[src/rtl/uart_rx.sv]
// uart_rx: oversampling UART receiver with optional even parity.
//
// The asynchronous rx line is synchronised, the start bit is confirmed at
// mid-bit, and data bits are shifted in LSB first, each sampled one bit
// period apart. A good stop bit loads the word and strobes valid; a low stop
// bit strobes frame_err and waits for the line to return high.
//
// Ports:
//   clk        in   sole clock, rising edge
//   rst        in   asynchronous active-high reset
//   rx         in   serial line, idle high, asynchronous to clk
//   data       out  last received word, updated only with valid
//   valid      out  one-cycle strobe: new word on data
//   parity_err out  parity mismatch, meaningful while valid is high
//   frame_err  out  one-cycle strobe: stop bit sampled low
//   busy       out  receiver is not idle
module uart_rx #(
    parameter int unsigned DATA_WIDTH   = 8,
    parameter int unsigned CLKS_PER_BIT = 16,
    parameter bit          PARITY_EN    = 1'b0
) (
    input  logic                  clk,
    input  logic                  rst,
    input  logic                  rx,
    output logic [DATA_WIDTH-1:0] data,
    output logic                  valid,
    output logic                  parity_err,
    output logic                  frame_err,
    output logic                  busy
);

    localparam int unsigned CntW = $clog2(CLKS_PER_BIT);
    localparam int unsigned IdxW = (DATA_WIDTH > 1) ? $clog2(DATA_WIDTH) : 1;

    localparam logic [CntW-1:0] HalfLast = CntW'(CLKS_PER_BIT / 2 - 1);
    localparam logic [CntW-1:0] BitLast  = CntW'(CLKS_PER_BIT - 1);
    localparam logic [IdxW-1:0] IdxLast  = IdxW'(DATA_WIDTH - 1);

    typedef enum logic [2:0] {
        StIdle,
        StStart,
        StData,
        StParity,
        StStop,
        StBreak
    } state_e;

    state_e                  state_q, state_d;
    logic                    rx_meta_q, rx_s_q;
    logic [CntW-1:0]         cnt_q, cnt_d;
    logic [IdxW-1:0]         idx_q, idx_d;
    logic [DATA_WIDTH-1:0]   shift_q, shift_d;
    logic                    perr_q, perr_d;
    logic [DATA_WIDTH-1:0]   data_q, data_d;
    logic                    valid_q, valid_d;
    logic                    parity_err_q, parity_err_d;
    logic                    frame_err_q, frame_err_d;
    logic                    busy_q, busy_d;

    // Two-flop synchroniser; resets to the idle (high) line level.
    always_ff @(posedge clk or posedge rst) begin
        if (rst) begin
            rx_meta_q <= 1'b1;
            rx_s_q    <= 1'b1;
        end else begin
            rx_meta_q <= rx;
            rx_s_q    <= rx_meta_q;
        end
    end

    always_comb begin
        state_d      = state_q;
        cnt_d        = cnt_q;
        idx_d        = idx_q;
        shift_d      = shift_q;
        perr_d       = perr_q;
        data_d       = data_q;
        valid_d      = 1'b0;
        parity_err_d = 1'b0;
        frame_err_d  = 1'b0;

        unique case (state_q)
            StIdle: begin
                if (!rx_s_q) begin
                    state_d = StStart;
                    cnt_d   = '0;
                end
            end
            StStart: begin
                // Mid-bit check: a line already back high was only a glitch.
                if (cnt_q == HalfLast) begin
                    cnt_d   = '0;
                    idx_d   = '0;
                    state_d = rx_s_q ? StIdle : StData;
                end else begin
                    cnt_d = cnt_q + CntW'(1);
                end
            end
            StData: begin
                if (cnt_q == BitLast) begin
                    cnt_d          = '0;
                    shift_d[idx_q] = rx_s_q;
                    idx_d          = idx_q + IdxW'(1);
                    if (idx_q == IdxLast) begin
                        state_d = PARITY_EN ? StParity : StStop;
                    end
                end else begin
                    cnt_d = cnt_q + CntW'(1);
                end
            end
            StParity: begin
                if (cnt_q == BitLast) begin
                    cnt_d   = '0;
                    // Even parity: data plus parity bit must hold an even count of ones.
                    perr_d  = (^shift_q) ^ rx_s_q;
                    state_d = StStop;
                end else begin
                    cnt_d = cnt_q + CntW'(1);
                end
            end
            StStop: begin
                if (cnt_q == BitLast) begin
                    cnt_d = '0;
                    if (rx_s_q) begin
                        data_d       = shift_q;
                        valid_d      = 1'b1;
                        parity_err_d = PARITY_EN && perr_q;
                        state_d      = StIdle;
                    end else begin
                        frame_err_d = 1'b1;
                        state_d     = StBreak;
                    end
                end else begin
                    cnt_d = cnt_q + CntW'(1);
                end
            end
            StBreak: begin
                // Wait out a held-low line so it is not mistaken for a start bit.
                if (rx_s_q) begin
                    state_d = StIdle;
                end
            end
            default: begin
                state_d = StIdle;
            end
        endcase

        busy_d = (state_d != StIdle);
    end

    always_ff @(posedge clk or posedge rst) begin
        if (rst) begin
            state_q      <= StIdle;
            cnt_q        <= '0;
            idx_q        <= '0;
            shift_q      <= '0;
            perr_q       <= 1'b0;
            data_q       <= '0;
            valid_q      <= 1'b0;
            parity_err_q <= 1'b0;
            frame_err_q  <= 1'b0;
            busy_q       <= 1'b0;
        end else begin
            state_q      <= state_d;
            cnt_q        <= cnt_d;
            idx_q        <= idx_d;
            shift_q      <= shift_d;
            perr_q       <= perr_d;
            data_q       <= data_d;
            valid_q      <= valid_d;
            parity_err_q <= parity_err_d;
            frame_err_q  <= frame_err_d;
            busy_q       <= busy_d;
        end
    end

    assign data       = data_q;
    assign valid      = valid_q;
    assign parity_err = parity_err_q;
    assign frame_err  = frame_err_q;
    assign busy       = busy_q;

endmodule

[config.mk]
export PLATFORM = ihp-sg13g2
export DESIGN_NAME = uart_rx
export DESIGN_NICKNAME = d
export VERILOG_FILES = /design/src/rtl/uart_rx.sv
export SDC_FILE = /design/constraint.sdc
export NUM_CORES = 1
export LEC_CHECK = 0
export ABC_AREA = 0
export BUFFER_PORTS_ARGS = -buffer_cell sg13g2_buf_2
export CORE_MARGIN = 20
export CORE_UTILIZATION = 58
export DETAILED_ROUTE_END_ITERATION = 10
export PLACE_DENSITY = 0.91
export SETUP_SLACK_MARGIN = 0.02
export SYNTH_ARGS = -nofsm -noshare
export SYNTH_HDL_FRONTEND = slang
export SYNTH_SLANG_ARGS = --single-unit
[constraint.sdc]
create_clock -name clk -period 1.2 [get_ports clk]
set_input_delay 0 -clock clk [delete_from_list [all_inputs] [get_ports clk]]
set_output_delay 0 -clock clk [all_outputs]
set_load 0.02 [all_outputs]
* Word level (Yosys, flattened, before mapping)
Cells that the tools add are included.
** Word-level totals
- Flip-flop bits (word level) :: 31
- Logic and storage cells :: 61
- Bits of input ports :: 3
- Output and inout port bits :: 12
** Cells by class
- $add $sub $neg :: 2
- $lt $le $gt $ge :: 2
- Equality and inequality tests :: 11
- Mux-type cells :: 26
- Reduce and logical (&&, ||, !) cells :: 10
** Operators by type and width (number)
- 2-to-1 mux 3 bit :: 10
- case mux 3 bit (6 select lines) :: 1
- 2-to-1 mux 4 bit :: 3
- case mux 4 bit (3 select lines) :: 1
- equality test 3 bit (second input constant) :: 3
- bitwise mux 8 bit :: 1
- 2-to-1 mux 1 bit :: 7
- equality test 3 x 2 -> 1 bit (second input constant) :: 2
- inequality test 2 bit (second input constant) :: 3
- case mux 3 bit (2 select lines) :: 1
- AND reduction 3 bit :: 2
- nonzero test 3 bit :: 2
- adder 4 x 1 -> 4 bit (second input constant) :: 1
- equality test 4 x 3 -> 1 bit (second input constant) :: 1
- equality test 4 bit (second input constant) :: 1
- < comparator 3 x 4 -> 1 bit (second input constant) :: 1
- AND reduction 2 bit :: 2
- adder 3 x 1 -> 3 bit (second input constant) :: 1
- demux 1 bit (select 3 bit) :: 1
- equality test 3 x 1 -> 1 bit (second input constant) :: 1
- >= comparator 3 x 1 -> 1 bit (second input constant) :: 1
- zero test 3 bit :: 1
- OR reduction 3 bit :: 1
- 2-to-1 mux 2 bit :: 1
- other kinds (2) :: 2

* Depth between registers and ports, before layout
Gate-level depths: netlist of run 1.
- Word-level depth :: 5
- Gate-level depth with buffers :: 5
- Mapped depth without buffers :: 4

* Worst setup path before layout of run 1
OpenSTA, ideal clock, no wires.
- Kind :: flip-flop to flip-flop
- From :: register cnt_q[1]
- To :: register shift_q[3]
- Path slack :: 0.098 ns
- Setup time :: 0.122 ns
- Data required time :: 1.078 ns
- Data arrival time :: 0.980 ns
- Cell stages (with the launch flop) :: 6
- Path through :: dfrbpq_1 -> and4_1 -> buf_8 -> nand4_1 -> nor3_1 -> mux2_1
** Between the ends
- Cells in the longest elaborated chain, start to end :: 2
** Ends and longest elaborated chain
- start: declaration :: RTL line 50 : logic [CntW-1:0] cnt_q, cnt_d;
- start signal: assignment :: RTL line 165 : cnt_q <= cnt_d;
- equality test 4 bit :: RTL line 100 : if (cnt_q == BitLast) begin
- AND reduction 2 bit (no line)
- end signal: assignment :: RTL line 167 : shift_q <= shift_d;
- end: declaration :: RTL line 52 : logic [DATA_WIDTH-1:0] shift_q, shift_d;
Every way passes these cells.
A chain may end at the register's enable or synchronous reset.

* Worst setup path in the final report of run 1
- From :: register cnt_q[3]
- To :: register data_q[6], in the netlist data[6]
** Between the ends
- Cells in the longest elaborated chain, start to end :: 2
** Ends and longest elaborated chain
- equality test 4 bit :: RTL line 122 : if (cnt_q == BitLast) begin
- AND reduction 3 bit (no line)
- end signal: assignment :: RTL line 169 : data_q <= data_d;
- end: declaration :: RTL line 54 : logic [DATA_WIDTH-1:0] data_q, data_d;
Every way passes these cells.

==> out/qor.csv, run 1 <==
metric,value,unit
TritonRoute pass-1 iters,4,
Synth top cells by count,"31 x dfrbpq_1, 17 x mux2_1, 12 x o21ai_1",
Post-Syn Instances,149,
Tmin final,1.07,ns
main flop type after synthesis,dfrbpq_1,
clock buffer count from CTS,9,
CP required,1.31,ns
YS warnings,1,
#FFs+latches synth,31,
routability congestion estimate,0.513,
number of port buffers,13,
main combinational cell family by area after synthesis,simple AND/OR/NAND/NOR gates,
well tap count,0,
clk sinks,31,
initial antenna violation count,0,
Post-DP Area,2860,µm²
share of cells above drive strength 1,0.162,
fin cells,179,
pins over their fanout limit,0,
grt ovf,0,
WL/cell,25.2,µm
post-synthesis xor/xnor area fraction,0,
DR vias/cell,6.80,
RSZ-0062 raised after global routing,no,
Cell Int Power,2.13,mW
sequential cell area,1520,µm²
complex-gate fraction of the synthesized area,0.0992,
WL Metal3,1860,µm
Slew Limit Headroom,0.906,
Setup CP Type,register to register,
status,"complete, no violations",
Comb pwr share,0.229,
Iteration-0 DRC Markers,139,
Metal2 WL,2330,µm
Die Width,109,µm
"antenna viol nets, final",0,
Synth top area share,0.554,
Max-Cap Viols,0,
gr usage total,0.0560,
Die Y,109,µm
ant diodes,0,
syn_area_per_cell,18.4,µm²
top-count cell post-synth,dfrbpq_1,
"Max FO, Critical Path",8,
dpl cells,167,
detailed-route DRC error count,0,
LEAKAGE,106,nW
Clock Latency Late Sink,0.23,ns
Routed WL,4510,µm
row cnt,17,
Synth area leaders,"dfrbpq_1 55%, mux2_1 11%, o21ai_1 4.0%",
multi-input logic area,1060,µm²
Ports,15,
leading area contributor after synthesis,dfrbpq_1,
Mapped Area,2740,µm²
number of global-route vias before repair,1149,
syn_nets,152,
Core Box Area,4380,µm²
Final TNS setup,0,ns
TritonCTS clock tree,built,
fillers,187,
DIE AREA,11800,µm²
"Seq/Total Area, Yosys",0.554,
Via Count,1217,
Sw Share,0.267,
DR WL Metal4,324,µm
final setup violation count,0,
f_max,936,MHz
Setup crit end kind,register,
Clk network pwr share,0.128,
Final Max Tran Viols,0,
Worst Skew,0.00593,ns
Final nets,183,
VDD IR max,9120,µV
root buf cell,buf_2,
Syn-to-layout area delta,9.07,%
startpoint types,register,
Worst Hold Class,input pin to asynchronous set/reset pin,
DP HPWL,3540,µm
CTS clock-pin slew for the worst setup and hold paths,0.05,ns
first-pass GRT wire length,7290,µm
post-synth cell types,26,
Slew @ Worst Pin,0.235,ns
period utilisation layout,0.891,
Simple-Gate Fraction of Synth Area,0.176,
final non-filler cell area,2990,µm²
Flop pwr share,0.643,
Final Hold Vio Count,0,
WP data arrival,1.18,ns
CTS max path bufs,2,
H-tree Lvls,3,
largest net degree at the start of global routing,9,
initial core utilization,0.626,
mux share of post-synthesis cell area,0.113,
sw power,0.775,mW
PD cells,972,nW/µm²
## through the flow
stage	util	setup slack (ns)	total power [mW]	hold WS, ns
6_report	0.683	0.131	2.91	0.141
5_1_grt	0.683	0.0384	3.04	0.144
4_1_cts	0.681	0.0363	2.89	0.144
3_5_place_dp	0.654	0.00507	2.52	0.111
3_3_place_gp	0.654	0.0809	2.44	0.111
2_1_floorplan	-	0.0978	2.35	0.0508
## registers in the layout, indices dropped and copies added, names as in the netlist
register	flops
busy	1
cnt_q	4
data	8
frame_err	1
idx_q	3
rx_meta_q	1
rx_s_q	1
shift_q	8
state_q	3
valid	1
## layout by cell type, fill, tap and decap left out, types with 2 or more instances in the layout
| master | instances |
|---|---|
| nand2_1 | 11 |
| buf_1 | 13 |
| buf_2 | 24 |
| dfrbpq_1 | 29 |
| dfrbpq_2 | 2 |
| nor4_1 | 2 |
| nand4_1 | 3 |
| a221oi_1 | 2 |
| and2_1 | 2 |
| a21oi_1 | 10 |
| or3_1 | 2 |
| o21ai_1 | 12 |
| nor2_1 | 10 |
| mux2_1 | 17 |
| nor3_1 | 6 |
| nor2b_1 | 4 |
| inv_1 | 10 |
| nand3_1 | 7 |
| a22oi_1 | 4 |
## power groups by stage
| stage | Clock [mW] | Combinational [mW] | Sequential (mW) |
|---|---|---|---|
| final | 0.373 | 0.665 | 1.87 |
| after global routing | 0.416 | 0.738 | 1.88 |
| after CTS | 0.378 | 0.656 | 1.85 |
| after detailed placement | 0 | 0.644 | 1.88 |
| after global placement | 0 | 0.597 | 1.85 |
| after floorplan | 0 | 0.522 | 1.82 |
## final timing paths
| check | to | startpoint | cells after the start | slack [ns] |
|---|---|---|---|---|
| setup / recovery | data[6] | cnt_q[3] | 5 | 0.13 |
| hold / removal | shift_q[0] | rst | 2 | 0.14 |
| setup reg to reg | data[6] | cnt_q[3] | 5 | 0.13 |
| hold reg to reg | rx_s_q | rx_meta_q | 0 | 0.20 |
| max in group asynchronous | data[7] | rst | 3 | 0.76 |
| min in group clk | rx_s_q | rx_meta_q | 0 | 0.20 |
## cells by family after synthesis
logic type	Yosys count
and+or+nand+nor	53
DFF	31
AOI/OAI and AO/OA	28
buffers and inverters	19
muxes	17
other	1
## final cells by class
cell class,instances,area share
sequential,31,0.509
clock buffer,9,0.0273
tie,1,0.00243
inverter,9,0.0164
multi-input combinational,98,0.356
timing repair buffer,30,0.0874
clock inverter,1,0.00182
## worst max-delay path, cell delays in order (launching register included)
cell and delay (ns):
dfrbpq_1 0.24, and4_1 0.20, buf_2 0.12, nand3_1 0.09
buf_2 0.15, mux2_1 0.16
## per-layer routing
metal	part of all wire	track usage	up-vias
Metal5	0	0	-
Metal4	0.072	0.00121	0
Metal3	0.41	0.0789	65
Metal2	0.52	0.154	546
Metal1	-	-	606
## timing repair
action | CTS | global route
hold endpoints to repair | 1 | 0
pin swaps | 1 | 0
setup buffers | 1 | 0
hold buffers | 1 | 0
gates resized for setup | 0 | 4
endpoints found under the setup margin | 2 | 8
(Power assumes the default switching activity.)
==> inputs of run 2 (changes only) <==
CORE_UTILIZATION = 59   (was 58)
CTS_BUF_LIST = sg13g2_buf_4 sg13g2_buf_8   (was unset)
PLACE_DENSITY = 0.92   (was 0.91)
==> run 2 against run 1 <==
Against the previous run:
- via count grew 1.8%
- register-to-register slack got worse by 0.02 ns
- clock power up 35%
==> out/qor.csv, run 2 (synthesized netlist as in run 1, its figures left out) <==
metric,value,unit,change
RSZ-0062 raised after global routing,no,,
root buf cell,buf_4,,
routability congestion estimate,0.493,,-4.0%
first-pass GRT wire length,6730,µm,-7.6%
WL Metal3,1750,µm,-6.1%
"antenna viol nets, final",0,,unchanged
number of global-route vias before repair,1116,,-2.9%
final setup violation count,0,,unchanged
startpoint types,register,,
number of port buffers,13,,unchanged
LEAKAGE,102,nW,-3.9%
clk sinks,31,,unchanged
Die Width,108,µm,-0.54%
CTS clock-pin slew for the worst setup and hold paths,0.04,ns,about the same
"Max FO, Critical Path",6,,-2
Setup CP Type,register to register,,
Max-Cap Viols,0,,unchanged
"commonest non-fill, non-tap cells in the layout","31 x dfrbpq_1, 17 x mux2_1, 17 x buf_2",,
CTS max path bufs,2,,unchanged
VDD IR max,8890,µV,-2.5%
CP required,1.30,ns,about the same
max incr delay on CP,0.24,ns,about the same
row cnt,17,,unchanged
Final TNS setup,0,ns,unchanged
clock buffer count from CTS,9,,unchanged
WP data arrival,1.19,ns,about the same
Final Max Tran Viols,0,,unchanged
Final Hold Vio Count,0,,unchanged
detailed-route DRC error count,0,,unchanged
Syn-to-layout area delta,11.1,%,
gr usage total,0.0528,,-0.00319
Worst Skew,0.00741,ns,+0.00147 ns
DIE AREA,11700,µm²,-1.1%
Clock Latency Late Sink,0.22,ns,about the same
period utilisation layout,0.910,,+0.0192
DR WL Metal4,269,µm,-17%
Slew Limit Headroom,0.904,,-0.00239
pins over their fanout limit,0,,unchanged
H-tree Lvls,3,,unchanged
Setup crit end kind,register,,
Die Y,108,µm,-0.54%
ant diodes,0,,unchanged
initial core utilization,0.630,,+0.00444
Slew @ Worst Pin,0.241,ns,+0.00599 ns
global routing's busiest layer,Metal2,,
Metal2 Use GR,0.143,,-0.0109
Ports,15,,unchanged
CP bufs+invs,0,,-2
WL/cell,23.5,µm,-6.6%
Via Count,1239,,+1.8%
slowest CP cell,dfrbpq_1,,
Metal3 Use GR,0.0768,,-0.00207
largest net degree at the start of global routing,9,,unchanged
DP HPWL,3270,µm,-7.8%
fillers,183,,-2.1%
TritonRoute pass-1 iters,4,,unchanged
share of cells above drive strength 1,0.155,,-0.00732
DR vias/cell,6.85,,+0.68%
PD cells,990,nW/µm²,+1.9%
"Largest delay share family, worst path",simple AND/OR/NAND/NOR gates,,
Metal2 WL,2250,µm,-3.6%
Iteration-0 DRC Markers,131,,-5.8%
Core Box Area,4350,µm²,-0.70%
Metal4 usage,0,,-0.00121
initial antenna violation count,0,,unchanged
Worst Hold Class,input pin to asynchronous set/reset pin,,
critical-path cell list,"nand4_1, nor4_2, nand3_1, mux2_1",,
Final nets,185,,+1.1%
f_max,916,MHz,-2.1%
Total Power,3.02,mW,+3.8%
TritonCTS clock tree,built,,
status,"complete, no violations",,
"commonest non-fill, non-tap cell in the layout",dfrbpq_1,,
well tap count,0,,unchanged
Tmin final,1.09,ns,+0.0230 ns
Routed WL,4260,µm,-5.6%
grt ovf,0,,unchanged
## run 2: cell types whose count changed in the layout (fill, tap and decap cells not counted)
cell,previous run,this run
buf_1,13,14
buf_2,24,17
buf_4,1,9
dfrbpq_1,29,31
dfrbpq_2,2,0
## run 2: path summary, 6_finish.rpt
kind	from	slack (ns)	endpoint	depth (start not counted)
min in group clk	rx_meta_q	0.19	rx_s_q	0
max	cnt_q[3]	0.11	shift_q[6]	4
min	rst	0.07	shift_q[0]	2
max in group asynchronous	rst	0.74	cnt_q[1]	4
min reg2reg	rx_meta_q	0.19	rx_s_q	0
max reg2reg	cnt_q[3]	0.11	shift_q[6]	4
## run 2: layout make-up
type	instances	area, µm²	area share
clock buffers	9	131	0.0429
inverters	9	49.0	0.0161
clock inverters	1	5.44	0.00179
flip-flops and latches	31	1520	0.499
multi-input cells	98	1060	0.349
repair buffers	32	272	0.0893
tie cells	1	7.26	0.00238
## run 2: per-layer routing
metal,share of wire,up-vias
Metal1,-,610
Metal2,0.53,571
Metal3,0.41,58
Metal4,0.063,0
Metal5,0,-
## run 2: repair_timing
item / 4_1_cts / 5_1_grt
endpoints found under the hold margin: 1 / 0
setup endpoints to repair: 0 / 4
resized for setup: 0 / 1
hold buffers: 1 / 0
setup buffers: 0 / 2
## run 2: power breakdown
part | switching (mW) | internal, mW
Clock | 0.228 | 0.276
Combinational | 0.382 | 0.276
Sequential | 0.148 | 1.71
Total | 0.758 | 2.26
## run 2: through the flow
| stage | utilization | instances | setup WS [ns] | hold slack (ns) | instance area, µm² |
|---|---|---|---|---|---|
| 2_1_floorplan | - | 149 | 0.0978 | 0.0508 | 2740 |
| 3_3_place_gp | 0.661 | 168 | 0.110 | 0.108 | 2880 |
| 3_5_place_dp | 0.661 | 168 | 0.0258 | 0.109 | 2880 |
| 4_1_cts | 0.696 | 179 | 0.0237 | 0.0643 | 3030 |
| 5_1_grt | 0.700 | 181 | 0.0282 | 0.0634 | 3050 |
| 6_report | 0.700 | 181 | 0.108 | 0.0680 | 3050 |
==> inputs of run 3 (changes only) <==
CORE_MARGIN = unset   (was 20)
==> run 3 against run 2 <==
Against the previous run:
- clock power about the same
- final cell count is 0.55% higher
- sequential power about the same
- worst hold slack gained 0.0087 ns
- clock skew down 0.0043 ns
- design area increased by 0.36%
- global-route usage up 0.97 points
- setup slack lost 0.045 ns
- count of clock-buffer cells in the layout stayed put
- sequential share of layout area shrank 0.18 points
- fmax is 4.0% lower
- wire length is 0.19% higher
- highest routed layer unchanged
==> out/qor.csv, run 3 (synthesized netlist as in run 1, its figures left out) <==
metric,value,unit,change
post-layout util,0.703,,+0.00250
Worst Skew,0.00312,ns,-0.00429 ns
Worst R2R Start,cnt_q[1],,
detailed-route DRC error count,0,,unchanged
dpl cells,169,,+0.60%
Core Box Area,4350,µm²,unchanged
f_max,879,MHz,-4.0%
routability congestion estimate,0.488,,-0.89%
Slew Limit Headroom,0.908,,+0.00383
final hold slack,0.0766,ns,+0.00868 ns
ant diodes,0,,unchanged
clock buffer count from CTS,9,,unchanged
dpl ws,0.0366,ns,+0.0108 ns
Setup crit end kind,register,,
H-tree Lvls,3,,unchanged
Clock Latency Late Sink,0.22,ns,about the same
DIE AREA,10600,µm²,-9.0%
root buf cell,buf_4,,
CTS clock-pin slew for the worst setup and hold paths,0.04,ns,about the same
Ports,15,,unchanged
Crit. Startpoint,cnt_q[1],,
largest net degree at the start of global routing,9,,unchanged
grt ovf,0,,unchanged
Final Hold Vio Count,0,,unchanged
FF-to-FF path depth,5,,+1
Worst Hold Class,input pin to asynchronous set/reset pin,,
share of cells above drive strength 1,0.148,,-0.00634
Post-DP Area,2880,µm²,+0.25%
period utilisation layout,0.948,,+0.0377
Final TNS setup,0,ns,unchanged
Via Count,1182,,-4.6%
Iteration-0 DRC Markers,132,,+0.76%
Total Power,3.02,mW,about the same
Die Y,103,µm,-4.6%
TritonRoute pass-1 iters,4,,unchanged
Routed WL,4270,µm,+0.19%
fin cells,182,,+0.55%
Slew @ Worst Pin,0.232,ns,-0.00960 ns
"commonest non-fill, non-tap cells in the layout","31 x dfrbpq_1, 17 x mux2_1, 16 x buf_1",,
number of port buffers,13,,unchanged
WL/cell,23.5,µm,-0.36%
"antenna viol nets, final",0,,unchanged
startpoint types,register,,
WP data arrival,1.24,ns,+0.05 ns
row cnt,17,,unchanged
Max-Cap Viols,0,,unchanged
status,"complete, no violations",,
CTS max path bufs,2,,unchanged
VDD IR max,5790,µV,-35%
"commonest non-fill, non-tap cell in the layout",dfrbpq_1,,
Die Width,103,µm,-4.6%
DP HPWL,3310,µm,+1.4%
PD cells,987,nW/µm²,-0.32%
Setup CP Type,register to register,,
TritonCTS clock tree,built,,
"Max FO, Critical Path",6,,unchanged
well tap count,0,,unchanged
initial core utilization,0.630,,unchanged
first-pass GRT wire length,7060,µm,+4.9%
gr usage total,0.0625,,+0.00968
CP required,1.30,ns,about the same
Tmin final,1.14,ns,+0.0452 ns
final setup violation count,0,,unchanged
final non-filler cell area,3060,µm²,+0.36%
initial antenna violation count,0,,unchanged
clk sinks,31,,unchanged
DR vias/cell,6.49,,-5.1%
Syn-to-layout area delta,11.5,%,
setup ws final,0.0629,ns,-0.0452 ns
Final nets,186,,+0.54%
Final Max Tran Viols,0,,unchanged
pins over their fanout limit,0,,unchanged
LEAKAGE,98.7,nW,-3.0%
number of global-route vias before repair,1139,,+2.1%
## run 3: changes by cell type in the layout (fill, tap and decap cells not counted), sizes merged
cell / change
buf: +1
## run 3: worst max-delay path, stage by stage, from the launching register on
cell and delay, ns:
dfrbpq_1 0.23, and4_1 0.20, nand4_1 0.23, buf_1 0.13, nor2b_1 0.07, mux2_1 0.16
## run 3: path summary, 6_finish.rpt
check / endpoint / slack (ns)
max in group asynchronous: idx_q[0] / 0.70
worst min-delay path: data[1] / 0.08
min in group clk: rx_s_q / 0.19
worst min register to register: rx_s_q / 0.19
worst max-delay path: shift_q[1] / 0.06
worst max register to register: shift_q[1] / 0.06
## run 3: area by class of cell
type                            instances  area, µm²
Clock buffer                            9        131
Clock inverter                          1       5.44
Fill cell                             198       1290
Inverter                                9       49.0
Multi-Input combinational cell         98       1060
Sequential cell                        31       1520
Tie cell                                1       7.26
Timing Repair Buffer                   33        283
## run 3: routing by layer
layer   wire length, µm  vias up  part of all wire  GRT usage
Metal5                0        -                 0          0
Metal4              261        0             0.061    0.00276
Metal3             1660       52              0.39     0.0805
Metal2             2350      521              0.55      0.181
Metal1                -      609                 -          -
## run 3: where the power goes
part	internal, mW	total, mW	switching (mW)
Clock	0.276	0.506	0.230
Sequential	1.71	1.85	0.142
Combinational	0.280	0.664	0.384
## run 3: what timing repair did
item                                    4_1_cts  5_1_grt
endpoints found under the setup margin        0        7
setup buffers                                 0        2
hold endpoints to repair                      1        0
hold buffers                                  1        0
gates resized for setup                       0        1
